[src/rtl/bicubic_frame_streamer.sv]
// Streams one frame from a synchronous frame memory in raster order over valid/ready,
// tagging the first pixel (sof) and each line's last pixel (eol).
module bicubic_frame_streamer #(
    parameter int CH_WIDTH   = 8,
    parameter int CHANNELS   = 3,
    parameter int MAX_WIDTH  = 960,
    parameter int MAX_HEIGHT = 540,
    parameter int ADDR_WIDTH = 20,
    parameter int PW         = CH_WIDTH * CHANNELS
) (
    input  logic                  i_clk,
    input  logic                  i_rst,
    input  logic                  i_start,
    input  logic [15:0]           i_cfg_width,
    input  logic [15:0]           i_cfg_height,
    input  logic                  i_cfg_bottom_up,
    output logic                  o_busy,
    output logic                  o_done,
    output logic                  o_mem_rd_en,
    output logic [ADDR_WIDTH-1:0] o_mem_rd_addr,
    input  logic [PW-1:0]         i_mem_rd_data,
    output logic                  o_m_valid,
    input  logic                  i_m_ready,
    output logic [PW-1:0]         o_m_data,
    output logic                  o_m_sof,
    output logic                  o_m_eol,
    output logic [2:0]            o_dbg_state
);

    // Handshake: a pixel transfers on a cycle where o_m_valid && i_m_ready; once
    // o_m_valid is high it and the payload hold until that transfer happens.

    if ((64'd1 << ADDR_WIDTH) < 64'(MAX_WIDTH) * 64'(MAX_HEIGHT)) begin : g_addr_check
        $error("ADDR_WIDTH too small for MAX_WIDTH*MAX_HEIGHT");
    end

    typedef enum logic [2:0] {
        S_IDLE   = 3'd0,
        S_SETUP  = 3'd1,
        S_RUN    = 3'd2,
        S_DRAIN  = 3'd3,
        S_FINISH = 3'd4
    } state_t;

    state_t                r_state, w_next;
    logic [15:0]           r_width, r_height, r_col, r_row;
    logic                  r_bottom_up;
    logic [ADDR_WIDTH-1:0] r_row_base;
    logic                  r_inflight, r_pend_sof, r_pend_eol;
    logic                  r_head_v, r_head_sof, r_head_eol;
    logic [PW-1:0]         r_head_data;
    logic                  r_skid_v, r_skid_sof, r_skid_eol;
    logic [PW-1:0]         r_skid_data;

    logic                  w_pop, w_issue, w_last_col, w_last_row;
    logic [1:0]            w_occ, w_occ_after;
    logic [ADDR_WIDTH-1:0] w_setup_base;

    assign w_pop        = r_head_v & i_m_ready;
    assign w_occ        = {1'b0, r_head_v} + {1'b0, r_skid_v} + {1'b0, r_inflight};
    // Occupancy after this cycle's pop lets a read overlap a drain, keeping 1 pixel/cycle.
    assign w_occ_after  = w_occ - {1'b0, w_pop};
    assign w_issue      = (r_state == S_RUN) && !(r_head_v && r_skid_v) && (w_occ_after < 2'd2);
    assign w_last_col   = (r_col == r_width - 16'd1);
    assign w_last_row   = (r_row == r_height - 16'd1);
    assign w_setup_base = ADDR_WIDTH'(r_height - 16'd1) * ADDR_WIDTH'(r_width);

    assign o_busy        = (r_state != S_IDLE);
    assign o_done        = (r_state == S_FINISH);
    assign o_mem_rd_en   = w_issue;
    assign o_mem_rd_addr = r_row_base + ADDR_WIDTH'(r_col);
    assign o_m_valid     = r_head_v;
    assign o_m_data      = r_head_data;
    assign o_m_sof       = r_head_sof;
    assign o_m_eol       = r_head_eol;
    assign o_dbg_state   = r_state;

    always_comb begin
        w_next = r_state;
        case (r_state)
            S_IDLE:   if (i_start) w_next = S_SETUP;
            S_SETUP:  w_next = (r_width == 16'd0 || r_height == 16'd0) ? S_FINISH : S_RUN;
            S_RUN:    if (w_issue && w_last_col && w_last_row) w_next = S_DRAIN;
            S_DRAIN:  if (w_occ_after == 2'd0) w_next = S_FINISH;
            S_FINISH: w_next = S_IDLE;
            default:  w_next = S_IDLE;
        endcase
    end

    always_ff @(posedge i_clk) begin
        if (i_rst) r_state <= S_IDLE;
        else       r_state <= w_next;
    end

    always_ff @(posedge i_clk) begin
        if (i_rst) begin
            r_width     <= '0;
            r_height    <= '0;
            r_bottom_up <= 1'b0;
            r_row_base  <= '0;
            r_col       <= '0;
            r_row       <= '0;
            r_inflight  <= 1'b0;
            r_pend_sof  <= 1'b0;
            r_pend_eol  <= 1'b0;
        end else begin
            if (r_state == S_IDLE && i_start) begin
                r_width     <= i_cfg_width;
                r_height    <= i_cfg_height;
                r_bottom_up <= i_cfg_bottom_up;
            end
            if (r_state == S_SETUP) begin
                r_row_base <= r_bottom_up ? w_setup_base : '0;
                r_col      <= '0;
                r_row      <= '0;
            end
            r_inflight <= w_issue;
            if (w_issue) begin
                r_pend_sof <= (r_row == 16'd0) && (r_col == 16'd0);
                r_pend_eol <= w_last_col;
                if (w_last_col) begin
                    r_col      <= '0;
                    r_row      <= r_row + 16'd1;
                    r_row_base <= r_bottom_up ? r_row_base - ADDR_WIDTH'(r_width)
                                              : r_row_base + ADDR_WIDTH'(r_width);
                end else begin
                    r_col <= r_col + 16'd1;
                end
            end
        end
    end

    // Two-entry FIFO: head drives the outputs directly, skid absorbs one stalled arrival.
    always_ff @(posedge i_clk) begin
        if (i_rst) begin
            r_head_v    <= 1'b0;
            r_head_data <= '0;
            r_head_sof  <= 1'b0;
            r_head_eol  <= 1'b0;
            r_skid_v    <= 1'b0;
            r_skid_data <= '0;
            r_skid_sof  <= 1'b0;
            r_skid_eol  <= 1'b0;
        end else if (w_pop) begin
            if (r_skid_v) begin
                r_head_data <= r_skid_data;
                r_head_sof  <= r_skid_sof;
                r_head_eol  <= r_skid_eol;
                if (r_inflight) begin
                    r_skid_data <= i_mem_rd_data;
                    r_skid_sof  <= r_pend_sof;
                    r_skid_eol  <= r_pend_eol;
                end else begin
                    r_skid_v <= 1'b0;
                end
            end else if (r_inflight) begin
                r_head_data <= i_mem_rd_data;
                r_head_sof  <= r_pend_sof;
                r_head_eol  <= r_pend_eol;
            end else begin
                r_head_v <= 1'b0;
            end
        end else if (r_inflight) begin
            if (!r_head_v) begin
                r_head_v    <= 1'b1;
                r_head_data <= i_mem_rd_data;
                r_head_sof  <= r_pend_sof;
                r_head_eol  <= r_pend_eol;
            end else begin
                r_skid_v    <= 1'b1;
                r_skid_data <= i_mem_rd_data;
                r_skid_sof  <= r_pend_sof;
                r_skid_eol  <= r_pend_eol;
            end
        end
    end

endmodule

[config.mk]
export PLATFORM = asap7
export DESIGN_NAME = bicubic_frame_streamer
export DESIGN_NICKNAME = d
export VERILOG_FILES = /design/src/rtl/bicubic_frame_streamer.sv
export SDC_FILE = /design/constraint.sdc
export NUM_CORES = 1
export LEC_CHECK = 0
export ABC_AREA = 0
export BUFFER_PORTS_ARGS = -buffer_cell BUFx4_ASAP7_75t_R
export CAP_MARGIN = 20
export CELL_PAD_IN_SITES_DETAIL_PLACEMENT = 0
export CELL_PAD_IN_SITES_GLOBAL_PLACEMENT = 1
export CORE_MARGIN = 2.5
export CORE_UTILIZATION = 42
export CORNER = TC
export CTS_BUF_LIST = BUFx8_ASAP7_75t_R
export CTS_CLUSTER_DIAMETER = 10
export DETAILED_ROUTE_END_ITERATION = 7
export HOLD_SLACK_MARGIN = 3.0
export PLACE_DENSITY_LB_ADDON = 0.1
export SYNTH_ARGS = -nofsm -noshare
export SYNTH_HDL_FRONTEND = slang
export SYNTH_SLANG_ARGS = --single-unit
[constraint.sdc]
# times in ps, capacitances in fF
create_clock -name i_clk -period 980 [get_ports i_clk]
set_clock_uncertainty 5 [all_clocks]
set_input_delay 49 -clock i_clk [delete_from_list [all_inputs] [get_ports i_clk]]
set_output_delay 49 -clock i_clk [all_outputs]
set_load 1 [all_outputs]
==> impl_metrics.py, run 1 <==
metrics = {
    "critical_path": {
        "reg2reg_from": "r_height[3]",
        "r2r_setup_slack_ps": -24,
        "crit_buf_inv": 5,
        "r2r_end": "r_row_base[19]",
        "critPathMaxFanout": 3,
        "cpMostUsedCell": "XNOR2x2",
        "crit_family": "XOR/XNOR gates",
        "cp-start-kind": "register",
        "cp.arrival_ps": 1055,
        "rr_worst_depth": 30,
        "criticalPathCategory": "reg -> reg",
        "slowest_delay_ps": 58,
        "crit_path_end_kind": "register",
        "cp.depth": 30,
        "slowest_stage": "DFFHQNx1",
        "required_ps": 1031,
    },
    "timing": {
        "setup_ws_ps": -24.37,
        "min_period_over_period_pct": 102.5,
        "worst_slew_pin_slew_ps": 249.3,
        "slew_headroom_pct": 22.09,
        "hold_viol": 0,
        "finalMaxSlewViolations": 0,
        "period_needed_ps": 1004,
        "setup_violations": 1,
        "clock.fmax_ghz": 0.9957,
        "rsz0062_at_grt": "yes",
    },
    "logic_synthesis": {
        "ys_seq_area_share_pct": 18.49,
        "ys_async_sr_fraction_pct": 0,
        "synth_warnings": 1,
        "synth.avg_cell_area_um2": 0.1194,
        "synth-main-ff-cell": "DFFHQNx1",
        "synth_nets": 2117,
        "netlist_instances": 1915,
        "synth.distinct_cells": 49,
        "yosys_register_bits": 145,
        "synth_area_um2": 228.6,
    },
    "die": {
        "die_w_um": 28.33,
        "die_area_um2": 802.6,
        "rows": 85,
        "core_um2": 534.1,
        "io_pins": 114,
        "chipHeight_um": 28.33,
        "start_util_pct": 42.80,
    },
    "clock_tree": {
        "cts_hold_buf": 0,
        "path_clk_slew_ps": 19,
        "cts_buffers": 17,
        "cts_tree": "built",
        "cts_buffer_depth": 2,
        "cts_root_buf": "BUFx8",
        "htreeDepth": 4,
        "clock_sinks": 145,
        "worstSkewPairLatency_ps": 71,
    },
    "route": {
        "wire_per_inst_um": 2.666,
        "drt_iter0_markers": 485,
        "vias": 16620,
        "ant_nets": 0,
        "avgViaCountPerCell": 7.467,
        "first_pass_iters": 4,
        "drc": 0,
        "totalWireLength_mm": 5.935,
    },
    "layout": {
        "final_common_cell": "INVx1",
        "final_cells": 2226,
        "antennaDiodeCount": 0,
        "fin_util_pct": 47.42,
        "area_delta_synth_final_pct": 10.79,
        "nNetsFinal": 2245,
        "layout-drive-gt1-share_pct": 39.93,
        "mostFrequentLayoutCells": "295 x INVx1, 164 x NOR2x1, 145 x DFFHQNx1",
    },
    "place": {
        "dp_cells": 2172,
        "io_buffers": 113,
        "dp_hpwl_mm": 4.642,
        "gp_congestion": 0.5857,
    },
    "global_routing": {
        "grt_usage_pct": 8.907,
        "use_m3_pct": 17.69,
        "grt_first_pass_wirelength_mm": 8.863,
        "grt_max_degree": 53,
        "grt_util_m4_pct": 2.911,
        "overflow": 0,
        "grt-busiest-layer": "M2",
        "grt_use_m2_pct": 21.05,
        "grt_pass1_vias": 15190,
    },
    "min_path": {
        "hold_path_startpoint": "i_m_ready",
        "hold_end": "r_skid_v",
        "whs_path_depth": 3,
        "worst_hold_path_type": "in -> reg",
    },
    "flow_run": {
        "max_cap_viol_count": 0,
    },
    "outcome": {
        "run_status": "finished with violations",
        "violations": "negative setup slack",
    },
    "pwr": {
        "power_leakage_nw": 235.0,
        "power.density_nw_per_um2": 9530,
        "peakVddDrop_v": 0.004157,
    },
}
==> tightest hold or removal path: stages <==
cell and delay, ps:
BUFx4 21, AO21x1 20, AOI21x1 9
==> per-layer routing <==
| layer | wire [um] | part of all wire, % | vias to the layer above |
|---|---|---|---|
| M4 | 524 | 8.8 | 89 |
| M6 | 0 | 0 | 0 |
| M1 | - | - | 6125 |
| M2 | 2440 | 41 | 9579 |
| M3 | 2868 | 48 | 829 |
| M7 | 0 | 0 | - |
| M5 | 102 | 1.7 | 0 |
==> where the power goes <==
| group | internal (mW) | switching, mW | total (mW) |
|---|---|---|---|
| combinational | 1.06 | 0.954 | 2.01 |
| sequential | 0.212 | 0.0341 | 0.246 |
| clock | 0.0695 | 0.0861 | 0.156 |
| total | 1.34 | 1.07 | 2.41 |
==> cell type report <==
type / count / area [um2]
Clock buffer: 17 / 2.974
Sequential cell: 145 / 42.28
Tap cell: 170 / 4.957
Fill cell: 2856 / 280.9
Multi-Input combinational cell: 1336 / 163.3
Inverter: 296 / 12.96
Clock inverter: 15 / 2.901
Timing Repair Buffer: 247 / 23.90
==> state kept, by name, summed over array words and instances (netlist names), 3 cells and up <==
signal / count
o_m_data: 24
r_height: 16
r_row_base: 20
r_skid_data: 24
r_col: 16
o_dbg_state: 3
r_row: 16
r_width: 16
==> kinds of logic (layout without fill, tap and decap cells) <==
| kind of cell | after synthesis | in the layout | share of synthesized area [%] |
|---|---|---|---|
| DFF | 145 | 145 | 18.49 |
| adders and majority gates | 184 | 184 | 15.06 |
| xor gates and xnor gates | 206 | 206 | 14.49 |
| buffers and inverters | 434 | 575 | 10.27 |
| and+or+nand+nor | 578 | 578 | 22.89 |
| AOI/OAI and AO/OA | 368 | 368 | 18.79 |
==> cell usage after synthesis (3+ instances only) <==
library cell,number,area (um2)
INVx1,296,12.95
NOR2x1,164,14.35
DFFHQNx1,145,42.28
FAx1,141,28.78
XNOR2x2,137,21.97
BUFx2,121,8.821
NAND2x1,118,10.32
OA211x2,108,12.60
AO21x1,102,8.923
OR2x2,72,6.299
OR3x1,65,5.686
XOR2x2,63,10.10
AND3x1,56,4.899
AND2x2,52,4.549
MAJx2,43,5.642
OA21x2,36,3.674
AOI21x1,32,3.732
AOI211x1,29,5.074
OAI21x1,20,2.333
AND4x1,14,1.429
BUFx3,12,1.050
OR4x1,11,1.123
AND5x1,9,1.050
AO221x1,7,1.021
OA31x2,6,1.312
OAI22x1,6,0.8748
XNOR2x1,6,1.050
AO22x1,5,0.6561
AO32x1,5,0.5832
OR5x1,5,0.5832
BUFx6f,3,0.4374
==> what timing repair did <==
action,4_1_cts,5_1_grt
setup buffers,4,18
gates resized for setup,1,9
endpoints found under the setup margin,3,5
pin swaps,19,30
==> per-stage QoR <==
step	hold slack (ps)	setup TNS, ps	worst slack [ps]	power, mW	area, um2
2_1_floorplan	51.38	-59.75	-51.26	1.878	229.0
3_3_place_gp	52.98	-65.40	-38.12	2.183	244.8
3_5_place_dp	52.79	-62.73	-46.00	2.189	244.8
4_1_cts	5.010	-34.24	-34.24	2.361	251.2
5_1_grt	3.865	-68.69	-57.50	2.518	253.3
6_report	10.50	-24.37	-24.37	2.414	253.3
==> worst max-delay path by stage <==
stage / start / end / slack [ps]
CTS: r_height[0] / r_row_base[19] / -34
floorplan: r_height[2] / r_row_base[19] / -51
detailed placement: r_height[3] / r_row_base[19] / -46
finish: r_height[3] / r_row_base[19] / -24
global placement: r_height[3] / r_row_base[19] / -38
global route: r_height[3] / r_row_base[19] / -58
No activity file was read; power rests on OpenSTA's default activity.
==> run 2, diff against run 1 <==
--- a/config.mk
+++ b/config.mk
@@ -11,7 +11,7 @@
 export CELL_PAD_IN_SITES_DETAIL_PLACEMENT = 0
 export CELL_PAD_IN_SITES_GLOBAL_PLACEMENT = 1
 export CORE_MARGIN = 2.5
-export CORE_UTILIZATION = 42
+export CORE_UTILIZATION = 45
 export CORNER = TC
 export CTS_BUF_LIST = BUFx8_ASAP7_75t_R
 export CTS_CLUSTER_DIAMETER = 10
==> run 2 against run 1 <==
  * The run still ends with negative setup slack unresolved
  * Sequential share of layout area up 0.12 points
  * Flip-flop and latch count unchanged
  * Critical path depth down 2
  * Design area down 0.72%
  * Via count up 0.20%
  * Total power down 0.75%
  * Global-route usage up 0.13 points
  * Combinational power about the same
  * Worst setup slack worse by 11 ps
  * Wire length down 2.5%
  * Highest routed layer unchanged
==> impl_metrics.py, run 2 (same netlist as run 1, synthesis figures left out) <==
metrics = {
    "timing": {
        "rsz0062_at_grt": "yes",
        "period_needed_ps": 1015,
        "setup_violations": 1,
        "setup_ws_ps": -35.16,
        "hold_viol": 0,
        "clock.fmax_ghz": 0.9851,
        "whs_ps": 8.469,
        "finalMaxSlewViolations": 0,
        "slew_headroom_pct": 25.12,
        "min_period_over_period_pct": 103.6,
        "worst_slew_pin_slew_ps": 239.6,
    },
    "layout": {
        "layout-drive-gt1-share_pct": 39.66,
        "fillers": 2711,
        "final_common_cell": "INVx1",
        "area_delta_synth_final_pct": 9.994,
        "antennaDiodeCount": 0,
        "fin_util_pct": 50.56,
        "mostFrequentLayoutCells": "296 x INVx1, 164 x NOR2x1, 145 x DFFHQNx1",
        "nNetsFinal": 2241,
    },
    "route": {
        "drt_iter0_markers": 487,
        "vias": 16660,
        "avgViaCountPerCell": 7.523,
        "drc": 0,
        "first_pass_iters": 4,
        "totalWireLength_mm": 5.785,
        "wire_per_inst_um": 2.613,
        "ant_nets": 0,
    },
    "place": {
        "dp_hpwl_mm": 4.532,
        "gp_congestion": 0.5867,
        "io_buffers": 113,
    },
    "critical_path": {
        "r2r_setup_slack_ps": -35,
        "slowest_stage": "FAx1",
        "slowest_delay_ps": 67,
        "cpMostUsedCell": "XNOR2x2",
        "cp-start-kind": "register",
        "crit_path_end_kind": "register",
        "critPathMaxFanout": 3,
        "required_ps": 1027,
        "cp.arrival_ps": 1062,
        "criticalPathCategory": "reg -> reg",
    },
    "die": {
        "chipHeight_um": 27.54,
        "io_pins": 114,
        "start_util_pct": 45.97,
        "die_area_um2": 758.4,
        "core_um2": 497.4,
        "rows": 82,
        "die_w_um": 27.54,
    },
    "clock_tree": {
        "htreeDepth": 4,
        "cts_buffer_depth": 2,
        "clock_sinks": 145,
        "cts_root_buf": "BUFx8",
        "path_clk_slew_ps": 18,
        "cts_buffers": 17,
        "cts_hold_buf": 0,
        "worstSkewPairLatency_ps": 73,
        "cts_tree": "built",
    },
    "global_routing": {
        "grt_pass1_vias": 15210,
        "grt_usage_pct": 9.035,
        "grt_first_pass_wirelength_mm": 8.665,
        "grt_max_degree": 57,
        "overflow": 0,
    },
    "pwr": {
        "power.density_nw_per_um2": 9527,
        "peakVddDrop_v": 0.005108,
        "power_leakage_nw": 233.5,
        "p_total_mw": 2.396,
    },
    "outcome": {
        "run_status": "finished with violations",
        "violations": "negative setup slack",
    },
    "flow_run": {
        "max_cap_viol_count": 0,
    },
    "min_path": {
        "worst_hold_path_type": "in -> reg",
    },
}
==> run 2: report_power, final <==
part	switching [mW]	internal (mW)
Combinational	0.962	1.04
Sequential	0.0329	0.212
Clock	0.0752	0.0712
==> run 2: worst max-delay path, delay by kind of cell (launching register included) <==
kind / cells / cell delay [ps]
adder cells (fa/ha/maj): 6 / 290
AND/OR/NAND/NOR: 6 / 195
XOR/XNOR: 12 / 371
buffers and inverters: 3 / 57
AO/OA/AOI/OAI: 1 / 20
flip-flops: 1 / 58
==> run 2: worst paths after layout <==
kind               start        endpoint  cells after the start
max          r_height[3]  r_row_base[19]                     28
min            i_m_ready        r_skid_v                      3
max reg2reg  r_height[3]  r_row_base[19]                     28
min reg2reg  o_m_data[7]     o_m_data[7]                      1
==> run 2: area by class of cell <==
type                            instances  area [um2]  area share [%]
Multi-Input combinational cell       1336       163.2           64.90
Sequential cell                       145       42.28           16.81
Timing Repair Buffer                  243       23.49           9.341
Inverter                              296       12.96           5.155
Tap cell                              164       4.782           1.902
Clock buffer                           19       3.324           1.322
Clock inverter                         11       1.429          0.5682
==> run 2: repair_timing <==
item,4_1_cts,5_1_grt
setup buffers,2,16
gates resized for setup,4,6
setup endpoints to repair,4,5
pin swaps,21,24
cloned,0,2
==> run 2: layer usage <==
metal  wire, um  vias to the layer above  GRT usage [%]
M4          552                       76          3.172
M3         2836                      826          18.29
M6            0                        0              0
M5           87                        0          1.205
M7            0                        -              0
M1            -                     6117              -
M2         2307                     9636          21.07
==> run 2: metrics by stage <==
step	setup TNS [ps]	worst slack (ps)	area (um2)	cells
after global routing	-92.50	-57.56	251.5	2214
after CTS	-38.64	-38.27	249.7	2196
after floorplan	-59.75	-51.26	229.0	1915
after global placement	-103.8	-50.91	244.6	2164
after detailed placement	-120.2	-58.20	244.6	2164
final	-35.16	-35.16	251.5	2214
==> run 3, diff against run 2 <==
--- a/config.mk
+++ b/config.mk
@@ -7,11 +7,10 @@
 export LEC_CHECK = 0
 export ABC_AREA = 0
 export BUFFER_PORTS_ARGS = -buffer_cell BUFx4_ASAP7_75t_R
-export CAP_MARGIN = 20
 export CELL_PAD_IN_SITES_DETAIL_PLACEMENT = 0
 export CELL_PAD_IN_SITES_GLOBAL_PLACEMENT = 1
 export CORE_MARGIN = 2.5
-export CORE_UTILIZATION = 45
+export CORE_UTILIZATION = 50
 export CORNER = TC
 export CTS_BUF_LIST = BUFx8_ASAP7_75t_R
 export CTS_CLUSTER_DIAMETER = 10
==> constraint.sdc (replaced) <==
# times in ps, capacitances in fF
create_clock -name i_clk -period 1230 [get_ports i_clk]
set_clock_uncertainty 5 [all_clocks]
set_input_delay 61.5 -clock i_clk [delete_from_list [all_inputs] [get_ports i_clk]]
set_output_delay 61.5 -clock i_clk [all_outputs]
set_load 5 [all_outputs]
==> run 3 against run 2 <==
  * The run now ends clean
  * Critical path depth up 1
  * Core utilization rose by 3.0 points
  * Cell count decreased by 5.2%
  * First-iteration DRC count increased by 5.7%
  * Sequential power shrank 16%
  * Clock power fell by 18%
  * Critical path type unchanged
  * Clock-buffer cell count decreased by 1
==> impl_metrics.py, run 3 (same netlist as run 1, synthesis figures left out) <==
metrics = {
    "route": {
        "first_pass_iters": 7,
        "m4WireLength_um": 584,
        "drc": 0,
        "wl_m3_mm": 2.689,
        "vias": 16090,
        "totalWireLength_mm": 5.503,
        "wl_m2_mm": 2.134,
        "wire_per_inst_um": 2.623,
        "ant_nets": 0,
        "drt_iter0_markers": 515,
        "avgViaCountPerCell": 7.670,
    },
    "place": {
        "gp_congestion": 0.5841,
        "dp_cells": 2066,
        "io_buffers": 113,
        "dpl_cell_area_um2": 236.0,
        "dp_hpwl_mm": 4.247,
        "pre_cts_ws_ps": 126.1,
    },
    "critical_path": {
        "criticalPathCategory": "reg -> reg",
        "cp-start-kind": "register",
        "reg2reg_from": "r_height[2]",
        "critical_path.startpoint": "r_height[2]",
        "critPathMaxFanout": 16,
        "crit_family": "XOR/XNOR gates",
        "slowest_stage": "FAx1",
        "cpMostUsedCell": "XNOR2x2",
        "crit_buf_inv": 4,
        "crit_path_end_kind": "register",
        "slowest_delay_ps": 64,
        "cp.arrival_ps": 1152,
        "required_ps": 1279,
    },
    "clock_tree": {
        "cts_buffer_depth": 2,
        "htreeDepth": 4,
        "cts_tree": "built",
        "worstSkewPairLatency_ps": 67,
        "cts_hold_buf": 0,
        "cts_resized": 0,
        "clock_sinks": 145,
        "cts_buffers": 17,
        "cts_setup_buffers": 0,
        "cts_root_buf": "BUFx8",
        "path_clk_slew_ps": 18,
    },
    "timing": {
        "rsz0062_at_grt": "no",
        "fin_tns_setup_ps": 0,
        "worst_slew_pin_slew_ps": 247.2,
        "finalMaxSlewViolations": 0,
        "period_needed_ps": 1103,
        "setup_violations": 0,
        "min_period_over_period_pct": 89.71,
        "slew_headroom_pct": 22.74,
        "hold_viol": 0,
        "setup_ws_ps": 126.5,
        "whs_ps": 23.74,
        "clock.fmax_ghz": 0.9062,
    },
    "die": {
        "die_w_um": 26.38,
        "io_pins": 114,
        "chipHeight_um": 26.38,
        "start_util_pct": 50.89,
        "die_area_um2": 696.0,
        "rows": 78,
        "core_um2": 449.2,
    },
    "layout": {
        "fin_util_pct": 53.53,
        "layout-drive-gt1-share_pct": 36.15,
        "final_cells": 2098,
        "area_delta_synth_final_pct": 5.179,
        "mostFrequentLayoutCells": "296 x INVx1, 164 x NOR2x1, 145 x DFFHQNx1",
        "antennaDiodeCount": 0,
        "nNetsFinal": 2131,
        "final_common_cell": "INVx1",
        "stdcell_area_um2": 240.5,
    },
    "global_routing": {
        "grt_max_degree": 53,
        "grt-busiest-layer": "M2",
        "use_m3_pct": 18.86,
        "grt_pass1_vias": 14790,
        "grt_first_pass_wirelength_mm": 8.388,
        "grt_use_m2_pct": 21.67,
        "grt_util_m4_pct": 3.605,
        "overflow": 0,
        "grt_usage_pct": 9.385,
    },
    "pwr": {
        "p_total_mw": 1.780,
        "power_leakage_nw": 217.3,
        "peakVddDrop_v": 0.005754,
        "power.density_nw_per_um2": 7404,
    },
    "outcome": {
        "run_status": "finished clean",
    },
    "min_path": {
        "worst_hold_path_type": "in -> reg",
        "hold_path_startpoint": "i_rst",
    },
    "flow_run": {
        "max_cap_viol_count": 0,
    },
}
## run 3: routing by layer
metal  part of all wire [%]  up-vias
M1                        -     5900
M2                       39     9198
M3                       49      912
M4                       11       82
M5                      1.7        0
M6                        0        0
M7                        0        -
## run 3: path summary, 6_finish.rpt
check,end,slack (ps),depth (start not counted)
worst max-delay path,r_row_base[19],127,29
worst min-delay path,o_m_data[5],24,2
worst max register to register,r_row_base[19],127,29
worst min register to register,o_m_data[1],53,1
## run 3: report_power, final
| part | total (mW) | switching (mW) | internal (mW) | leakage (nW) |
|---|---|---|---|---|
| Clock | 0.119 | 0.0629 | 0.0556 | 5.91 |
| Combinational | 1.46 | 0.746 | 0.711 | 179 |
| Sequential | 0.205 | 0.0357 | 0.169 | 32.1 |
## run 3: layout make-up
class	count	area, um2
Clock inverter	14	1.327
Fill cell	2443	208.8
Inverter	296	12.96
Tap cell	156	4.549
Timing Repair Buffer	133	13.34
Clock buffer	18	3.149
Sequential cell	145	42.28
Multi-Input combinational cell	1336	162.8
